<file path="src/rtl/halt_pkg.sv">
// Shared encodings for the halt monitor: halt causes and RUN/HALTED state.
package halt_pkg;

  typedef enum logic [1:0] {
    CAUSE_NONE     = 2'b00,
    CAUSE_NOP      = 2'b01,
    CAUSE_MISALIGN = 2'b10,
    CAUSE_LIMIT    = 2'b11
  } cause_t;

  typedef enum logic {
    RUN    = 1'b0,
    HALTED = 1'b1
  } state_t;

endpackage

</file>
<file path="src/rtl/sat_counter.sv">
// Up-counter that sticks at all-ones; clear wins over increment.
module sat_counter #(
  parameter int WIDTH = 32
) (
  input  logic             clk,
  input  logic             rst,
  input  logic             clear,
  input  logic             inc,
  output logic [WIDTH-1:0] count
);

  // NOTE: reset is synchronous here, so it lives inside the clocked block
  // and is absent from the sensitivity list.
  always_ff @(posedge clk) begin
    if (!rst || clear) begin
      count <= '0;
    end else if (inc && (count != '1)) begin
      count <= count + WIDTH'(1);
    end
  end

endmodule

</file>
<file path="src/rtl/halt_monitor.sv">
// Watches a retiring core and halts on a NOP run, a misaligned fetch or a cycle limit.
// Define HALT_CYCLE_LIMIT_EN to build in the cycle-limit trigger (cause 11).
module halt_monitor
  import halt_pkg::*;
#(
  parameter int NOP_LIMIT   = 6,
  parameter int CYCLE_LIMIT = 10000000,
  parameter int CNT_W       = 32
) (
  input  logic             clk,
  input  logic             rst,
  input  logic             ret_valid,
  input  logic [31:0]      ret_pc,
  input  logic [31:0]      ret_ir,
  input  logic [31:0]      fetch_pc,
  output logic             halt,
  output logic [1:0]       halt_cause,
  output logic [CNT_W-1:0] cycle_cnt,
  output logic [CNT_W-1:0] retired_cnt,
  output logic [31:0]      last_pc
);

  state_t           state;
  cause_t           cause_q;
  cause_t           next_cause;
  logic [CNT_W-1:0] nop_cnt;
  logic             running;
  logic             is_nop;
  logic             is_real;
  logic             nop_hit;
  logic             misalign;
  logic             limit_hit;
  logic             unused_fetch_hi;

  assign running         = (state == RUN);
  assign is_nop          = ret_valid && (ret_ir == '0);
  assign is_real         = ret_valid && (ret_ir != '0);
  assign misalign        = (fetch_pc[1:0] != 2'b00);
  assign unused_fetch_hi = ^fetch_pc[31:2];

  // The retiring NOP that would make the run NOP_LIMIT long fires the trigger.
  assign nop_hit = is_nop && (nop_cnt == CNT_W'(NOP_LIMIT - 1));

`ifdef HALT_CYCLE_LIMIT_EN
  assign limit_hit = (64'(cycle_cnt) > 64'(CYCLE_LIMIT));
`else
  assign limit_hit = 1'b0;
`endif

  // NOTE: next_cause gets a default first so no path through the block
  // leaves it unassigned, which would infer a latch.
  always_comb begin
    next_cause = CAUSE_NONE;
    if (misalign) begin
      next_cause = CAUSE_MISALIGN;
    end else if (nop_hit) begin
      next_cause = CAUSE_NOP;
    end else if (limit_hit) begin
      next_cause = CAUSE_LIMIT;
    end
  end

  // NOTE: state and registered outputs use non-blocking assignments so every
  // register samples the same pre-edge values.
  always_ff @(posedge clk) begin
    if (!rst) begin
      state   <= RUN;
      halt    <= 1'b0;
      cause_q <= CAUSE_NONE;
      last_pc <= '0;
    end else if (running) begin
      if (is_real) begin
        last_pc <= ret_pc;
      end
      if (next_cause != CAUSE_NONE) begin
        state   <= HALTED;
        halt    <= 1'b1;
        cause_q <= next_cause;
      end
    end
  end

  assign halt_cause = cause_q;

  sat_counter #(.WIDTH(CNT_W)) u_cycle_cnt (
    .clk   (clk),
    .rst   (rst),
    .clear (1'b0),
    .inc   (running),
    .count (cycle_cnt)
  );

  sat_counter #(.WIDTH(CNT_W)) u_retired_cnt (
    .clk   (clk),
    .rst   (rst),
    .clear (1'b0),
    .inc   (running && ret_valid),
    .count (retired_cnt)
  );

  // Gaps (ret_valid=0) neither clear nor advance the run.
  sat_counter #(.WIDTH(CNT_W)) u_nop_cnt (
    .clk   (clk),
    .rst   (rst),
    .clear (running && is_real),
    .inc   (running && is_nop),
    .count (nop_cnt)
  );

endmodule

</file>
<file path="config.mk">
export PLATFORM = asap7
export DESIGN_NAME = halt_monitor
export DESIGN_NICKNAME = d
export VERILOG_FILES = /design/src/rtl/halt_pkg.sv /design/src/rtl/sat_counter.sv /design/src/rtl/halt_monitor.sv
export SDC_FILE = /design/constraint.sdc
export NUM_CORES = 1
export LEC_CHECK = 0
export ABC_AREA = 1
export BUFFER_PORTS_ARGS = -buffer_cell BUFx2_ASAP7_75t_R
export CAP_MARGIN = 0
export CORE_ASPECT_RATIO = 1.4
export CORE_UTILIZATION = 45
export CORNER = TC
export CTS_CLUSTER_SIZE = 28
export DETAILED_ROUTE_END_ITERATION = 6
export PLACE_DENSITY = 0.73
export SYNTH_ARGS = -nofsm -noshare
export SYNTH_HDL_FRONTEND = slang
export SYNTH_SLANG_ARGS = --single-unit
</file>
<file path="constraint.sdc">
# times in ps, capacitances in fF
create_clock -name clk -period 635 [get_ports clk]
set_input_delay 127 -clock clk [delete_from_list [all_inputs] [get_ports clk]]
set_output_delay 127 -clock clk [all_outputs]
set_load 2 [all_outputs]
</file>
==> flow_summary.ini, run 1 <==
[cells_and_area]
fin_nets = 1286
fill_cells = 1456
multi_input_area_um2 = 73.7
seq_area_um2 = 38.5
drive_gt1_frac = 0.290
antenna_cells = 0
finalNonFillerCells = 1342
syn2layout_area_growth_pct = 17.3

[worst_setup_path]
path_depth = 9
crit_slowest_cell = NAND2x1
r2r_slack_ps = 194
worst-r2r-cell-count = 9
worstPathArrival_ps = 510
cpLargestDelayFamily = simple AND/OR/NAND/NOR gates
crit_fanout = 23
crit_chain = NOR2x2 > NAND2x2 > NOR2x2 > NAND2x2 > NOR3x2 > NAND2x1 > INVx2 > OA21x2 > NOR2x1
crit_buf_inv = 1
worst-setup-path-type = flip-flop to flip-flop
cp-end-kind = flip-flop
cp.required_ps = 704
cpPeakStageDelay_ps = 101
crit_path_start_kind = flip-flop

[clock_network]
cts_tree = done
insertion_delay_ps = 85
ctsResizeCount = 0
cts_hold_buf = 0
clk_pin_slew_worst_paths_ps = 16
cts_buffer_depth = 2
cts_buffers = 17
htree_levels = 4
cts_sinks = 132
root_buffer = BUFx4
cts_setup_buffers = 0

[detailed_routing]
wl_m4_um = 141
drtAntennaViolNets = 0
drt-total-wl_um = 2360
drtIter0Drc = 120
vias = 8572
firstDrtPassIters = 3
drt-m2-wl_um = 831
via_per_inst = 6.39
wl_per_cell_um = 1.76
drc = 0
m3RoutedLength_um = 1250

[timing]
min_period_ps = 441
rsz0062_at_grt = false
maxClockFrequency_mhz = 2270
hold_viol_final = 0
setup_viol = 0
hold_ws_ps = 57.4
relSlewSlack = 0.303
final.period_utilization = 0.695
skew_ps = 5.93
setup_tns_ps = 0
worst_pin_slew_ps = 223
worst_slack_ps = 194
slew_viol_final = 0

[yosys]
ys_types = 30
yosysMostFrequentCell = NAND2x1
syn_inst = 1027
synth_top_area_frac = 0.316
synth_common_cells = 176 x NAND2x1, 151 x INVx1, 138 x NOR2x1, 132 x DFFHQNx1, 91 x AOI21x1
avgSynthCellArea_um2 = 0.119
synth_top_area_cell = DFFHQNx1
synthFlopType = DFFHQNx1
synth_fp_nets = 1126
synth.area.top_cells = DFFHQNx1 32%, NAND2x1 13%, NOR2x1 9.9%
syn_area_um2 = 122
ys_seq_area_frac = 0.316
async_flop_share = 0
synth-seq-cells = 132
yosys_warnings = 1

[place]
io_buffer_count = 167
dp_hpwl_um = 1830
placedCellCount = 1309
dp_slack_ps = 174
place_congestion = 0.572

[status]
outcome = complete, no violations

[min_path]
hold_path_class = flip-flop to flip-flop
whs_path_depth = 1

[power_and_ir_drop]
cellPowerDensity_mw_per_mm2 = 4340
vdd_drop_max_uv = 1860
p_total_uw = 620
p_leak_nw = 124

[global_route]
grt_max_degree = 65
grt_pass1_vias = 8561
grt_pass1_wl_um = 3870
track_usage = 0.0864
overflow = 0

[die]
num_rows = 71
die_x_um = 15.9
die_y_um = 21.5
initial_core_util = 0.458
die-area_um2 = 342
ios = 198
core_um2 = 266

[flow_run]
cap_violations = 0
[kinds of logic after synthesis]
group / share of synthesized area
xor gates and xnor gates: 0.0474
DFF: 0.316
buffers and inverters: 0.0793
AOI/OAI and AO/OA: 0.199
and+or+nand+nor: 0.359
[layout by cell type, fill, tap and decap left out, drive strengths merged]
cell type / Yosys / layout
NOR3: 14 / 14
AOI211: 5 / 5
OA21: 11 / 11
OA211: 32 / 32
OR3: 4 / 4
AND2: 36 / 36
NOR2: 146 / 146
NAND2: 184 / 184
AND3: 34 / 34
XOR2: 36 / 36
AOI21: 91 / 91
CKINVDC: 0 / 2
OAI21: 54 / 54
AO21: 18 / 18
DFFHQN: 132 / 132
OR4: 3 / 3
NAND3: 13 / 13
AND4: 20 / 20
INV: 156 / 165
AND5: 2 / 2
OR2: 3 / 3
BUF: 33 / 195
[final timing paths]
check	startpoint	endpoint
max	u_retired_cnt.count[0]$_SDFFE_PN0P_	u_retired_cnt.count[18]$_SDFFE_PN0P_
min	u_retired_cnt.count[8]$_SDFFE_PN0P_	u_retired_cnt.count[8]$_SDFFE_PN0P_
max reg2reg	u_retired_cnt.count[0]$_SDFFE_PN0P_	u_retired_cnt.count[18]$_SDFFE_PN0P_
min reg2reg	u_retired_cnt.count[8]$_SDFFE_PN0P_	u_retired_cnt.count[8]$_SDFFE_PN0P_
[worst reg2reg max path, delay by kind of cell, from the launching register on]
kind	cells	stage delay (ps)
compound gates	1	43
buf+inv	1	67
flops	1	72
simple gates	7	245
[power breakdown]
part	internal [mW]	total (mW)	switching, mW
combinational	0.0262	0.0577	0.0315
clock	0.184	0.303	0.119
sequential	0.254	0.260	0.00561
total	0.464	0.620	0.156
[routing by layer]
layer / track usage / vias up / part of all wire
M7: 0 / - / 0
M6: 0 / 0 / 0
M5: 0.0366 / 0 / 0.060
M4: 0.0234 / 132 / 0.060
M3: 0.191 / 337 / 0.53
M2: 0.167 / 4517 / 0.35
M1: - / 3586 / -
[flip-flops by register name, summed over array words and instances, names as in the netlist]
name                 count
halt                     1
halt_cause               2
last_pc                 32
state                    1
u_cycle_cnt.count       32
u_nop_cnt.count         32
u_retired_cnt.count     32
[stage by stage]
stage / util / instance area (um^2)
after floorplan: - / 122
after global placement: 0.511 / 136
after detailed placement: 0.511 / 136
after CTS: 0.537 / 143
after global routing: 0.537 / 143
final: 0.537 / 143
[cell type report]
type,count,area share
clock buffers,21,0.0358
clock inverters,11,0.0112
inverters,156,0.0485
multi-input cells,706,0.516
flip-flops and latches,132,0.269
well taps,142,0.0290
repair buffers,174,0.0903
Note: power is estimated with default switching activity, not from simulation.
==> inputs of run 2 (changes only) <==
PLACE_DENSITY = 0.75   (was 0.73)
clock period = 360 ps   (was 635 ps; I/O delays follow)
==> flow_summary.ini, run 2 (synthesized netlist as in run 1, its figures left out) <==
[place]
placedCellCount = 1337
io_buffer_count = 167
dp_hpwl_um = 1910
place_congestion = 0.569
dp_slack_ps = 21.6
dpl_cell_area_um2 = 139

[worst_setup_path]
cp.required_ps = 438
rr_endpoint = u_nop_cnt.count[8]$_SDFFE_PP0P_
rr_startpoint = u_nop_cnt.count[1]$_SDFFE_PP0P_
crit_path_start_kind = flip-flop
worstPathArrival_ps = 420
r2r_slack_ps = 18
worst-r2r-cell-count = 11
crit_fanout = 12
worst-setup-path-type = flip-flop to flip-flop
cp-end-kind = flip-flop

[detailed_routing]
drtAntennaViolNets = 0
drc = 0
drt-total-wl_um = 2410
m3RoutedLength_um = 1280
drtIter0Drc = 121
vias = 8710
wl_per_cell_um = 1.76
drt-m2-wl_um = 839
wl_m4_um = 146
via_per_inst = 6.36
firstDrtPassIters = 4

[die]
core_um2 = 266
die-area_um2 = 342
die_y_um = 21.5
die_x_um = 15.9
initial_core_util = 0.458
num_rows = 71
ios = 198

[cells_and_area]
final_cell_area_um2 = 146
syn2layout_area_growth_pct = 19.5
mostFrequentLayoutCell = NAND2x1
final_cell_mix = 176 x NAND2x1, 167 x BUFx2, 150 x INVx1, 138 x NOR2x1, 132 x DFFHQNx1
antenna_cells = 0
final_util = 0.547
drive_gt1_frac = 0.306
finalNonFillerCells = 1369
fin_nets = 1313

[power_and_ir_drop]
p_total_mw = 1.14
p_leak_nw = 131
vdd_drop_max_uv = 3460
cellPowerDensity_mw_per_mm2 = 7830

[status]
outcome = complete, no violations

[timing]
skew_ps = 6.83
relSlewSlack = 0.600
final.period_utilization = 0.951
slew_viol_final = 0
rsz0062_at_grt = false
hold_ws_ps = 17.2
setup_tns_ps = 0
worst_pin_slew_ps = 128
hold_viol_final = 0
min_period_ps = 342
setup_viol = 0
maxClockFrequency_mhz = 2920
worst_slack_ps = 17.6

[clock_network]
cts_tree = done
insertion_delay_ps = 86
cts_buffers = 17
htree_levels = 4
cts_sinks = 132
cts_buffer_depth = 2
clk_pin_slew_worst_paths_ps = 18
cts_hold_buf = 0
root_buffer = BUFx4

[min_path]
whs_endpoint = last_pc[14]$_SDFFE_PN0P_
hp-start = ret_pc[14]
whs_path_depth = 2
hold_path_class = input pin to flip-flop

[global_route]
overflow = 0
grt_max_degree = 65
grt_pass1_vias = 8675
grt_pass1_wl_um = 3960
track_usage = 0.0882

[flow_run]
cap_violations = 0
-- run 2: layout make-up --
cell class / count / area (um^2)
fill: 1398 / 120
multi-input combinational: 706 / 73.7
sequential: 132 / 38.5
timing repair buffer: 201 / 15.5
inverter: 156 / 6.93
clock buffer: 24 / 6.11
tap: 142 / 4.14
clock inverter: 8 / 0.758
-- run 2: critical path: stages, from the launching register on --
cell	delay, ps
DFFHQNx1	72
NOR2x2	27
NAND2x2	25
NOR2x2	23
NAND2x2	25
NOR2x2	21
NAND2x2	19
NOR2x2	18
BUFx3	37
NOR2x1	24
NOR2x1	13
AND2x2	25
-- run 2: report_power, final --
group          switching [mW]  internal, mW
clock                   0.200         0.377
combinational          0.0577        0.0478
sequential            0.00847         0.449
-- run 2: repair_timing --
action,in CTS,in global routing
endpoints found under the hold margin,0,0
endpoints found under the setup margin,0,4
gates resized for setup,0,1
setup buffers,0,0
-- run 2: layer usage --
metal / vias to the layer above / global-route usage / share of wire
M3: 368 / 0.195 / 0.53
M1: 3640 / - / -
M4: 142 / 0.0206 / 0.061
M5: 0 / 0.0364 / 0.060
M7: - / 0 / 0
M2: 4560 / 0.174 / 0.35
M6: 0 / 0 / 0
-- run 2: how the worst max path moves through the flow --
stage | depth (start not counted) | slack, ps | end | startpoint
floorplan | 11 | 32 | u_nop_cnt.count[30]$_SDFFE_PP0P_ | u_nop_cnt.count[1]$_SDFFE_PP0P_
global placement | 11 | 25 | u_nop_cnt.count[9]$_SDFFE_PP0P_ | u_nop_cnt.count[1]$_SDFFE_PP0P_
detailed placement | 11 | 22 | u_nop_cnt.count[9]$_SDFFE_PP0P_ | u_nop_cnt.count[1]$_SDFFE_PP0P_
CTS | 10 | 16 | u_retired_cnt.count[6]$_SDFFE_PN0P_ | u_retired_cnt.count[0]$_SDFFE_PN0P_
global route | 9 | 2 | u_retired_cnt.count[11]$_SDFFE_PN0P_ | u_retired_cnt.count[0]$_SDFFE_PN0P_
finish | 11 | 18 | u_nop_cnt.count[8]$_SDFFE_PP0P_ | u_nop_cnt.count[1]$_SDFFE_PP0P_
==> inputs of run 3 (changes only) <==
CORE_MARGIN = 1.5   (was default)
==> flow_summary.ini, run 3 (synthesized netlist as in run 1, its figures left out) <==
[status]
outcome = complete, no violations

[global_route]
grt_pass1_wl_um = 4100
overflow = 0
grt_pass1_vias = 8662
grt_max_degree = 65
track_usage = 0.0822

[worst_setup_path]
worst-setup-path-type = flip-flop to flip-flop
crit_path_start_kind = flip-flop
worstPathArrival_ps = 411
r2r_slack_ps = 18
cp.required_ps = 429
crit_fanout = 22
cp-end-kind = flip-flop

[clock_network]
cts_tree = done
htree_levels = 4
cts_setup_buffers = 0
root_buffer = BUFx4
cts_buffers = 17
insertion_delay_ps = 86
cts_hold_buf = 0
clk_pin_slew_worst_paths_ps = 20
cts_sinks = 132
cts_buffer_depth = 2

[place]
io_buffer_count = 167
dpl_cell_area_um2 = 138
dp_hpwl_um = 2010
place_congestion = 0.567
placedCellCount = 1331

[cells_and_area]
syn2layout_area_growth_pct = 18.6
final_cell_mix = 176 x NAND2x1, 167 x BUFx2, 150 x INVx1, 138 x NOR2x1, 132 x DFFHQNx1
final_cell_area_um2 = 145
fin_nets = 1307
finalNonFillerCells = 1363
fill_cells = 1442
antenna_cells = 0
mostFrequentLayoutCell = NAND2x1
drive_gt1_frac = 0.302

[timing]
slew_viol_final = 0
relSlewSlack = 0.578
setup_tns_ps = 0
hold_viol_final = 0
min_period_ps = 342
maxClockFrequency_mhz = 2920
hold_ws_ps = 15.3
rsz0062_at_grt = false
worst_pin_slew_ps = 135
setup_viol = 0
final.period_utilization = 0.951
skew_ps = 6.68

[detailed_routing]
drc = 0
m3RoutedLength_um = 1360
vias = 8782
drtAntennaViolNets = 0
wl_per_cell_um = 1.86
wl_m4_um = 162
drt-total-wl_um = 2540
firstDrtPassIters = 4
via_per_inst = 6.44
drtIter0Drc = 120
drt-m2-wl_um = 872

[die]
ios = 198
die_x_um = 16.9
core_um2 = 266
die-area_um2 = 380
initial_core_util = 0.458
num_rows = 71
die_y_um = 22.5

[power_and_ir_drop]
cellPowerDensity_mw_per_mm2 = 7240
p_leak_nw = 128
vdd_drop_max_uv = 4470
p_total_mw = 1.05

[min_path]
hold_path_class = input pin to flip-flop

[flow_run]
cap_violations = 0
[run 3: worst max-delay path, stage by stage, from the launching register on]
cell and delay [ps]:
DFFHQNx1 73, NOR2x2 27, NAND2x2 25, NOR2x2 23, NAND2x2 24, NOR2x2 22
NAND2x2 21, NOR2x2 18, BUFx6f 35, NOR2x1 24, NAND2x1 13, AOI21x1 13
[run 3: where the power goes]
group	internal [mW]	total [mW]	leakage (nW)	switching (mW)
registers	0.448	0.457	29.2	0.00855
clock network	0.271	0.484	8.12	0.212
logic	0.0477	0.106	90.5	0.0581
total	0.767	1.05	128	0.279
[run 3: final cells by class]
class                           count  area [um^2]  share of cell area
Clock buffer                       19         4.24              0.0293
Timing Repair Buffer              195         15.1               0.105
Multi-Input combinational cell    706         73.7               0.510
Tap cell                          142         4.14              0.0286
Clock inverter                     13         1.95              0.0135
Sequential cell                   132         38.5               0.266
Inverter                          156         6.93              0.0479
[run 3: final timing paths]
kind,start,endpoint,cells past startpoint
max,u_nop_cnt.count[1]$_SDFFE_PP0P_,u_nop_cnt.count[9]$_SDFFE_PP0P_,11
min,ret_pc[12],last_pc[12]$_SDFFE_PN0P_,2
max reg2reg,u_nop_cnt.count[1]$_SDFFE_PP0P_,u_nop_cnt.count[9]$_SDFFE_PP0P_,11
min reg2reg,u_retired_cnt.count[5]$_SDFFE_PN0P_,u_retired_cnt.count[5]$_SDFFE_PN0P_,1
[run 3: repair_timing]
| item | CTS | global route |
|---|---|---|
| gates resized for setup | 0 | 1 |
| hold endpoints to repair | 0 | 0 |
| setup endpoints to repair | 0 | 1 |
[run 3: per-stage QoR]
stage                     utilization  worst slack (ps)
after floorplan                     -              31.7
after global placement          0.520              20.9
after detailed placement        0.520              15.6
after CTS                       0.543              18.0
after global routing            0.543              1.32
final                           0.543              17.6
[run 3: layer usage]
metal  part of all wire  up-vias  GRT usage
M7                    0        -          0
M6                    0        2          0
M5                0.058        4     0.0332
M4                0.064      137     0.0218
M3                 0.53      380      0.184
M2                 0.34     4629      0.157
M1                    -     3630          -
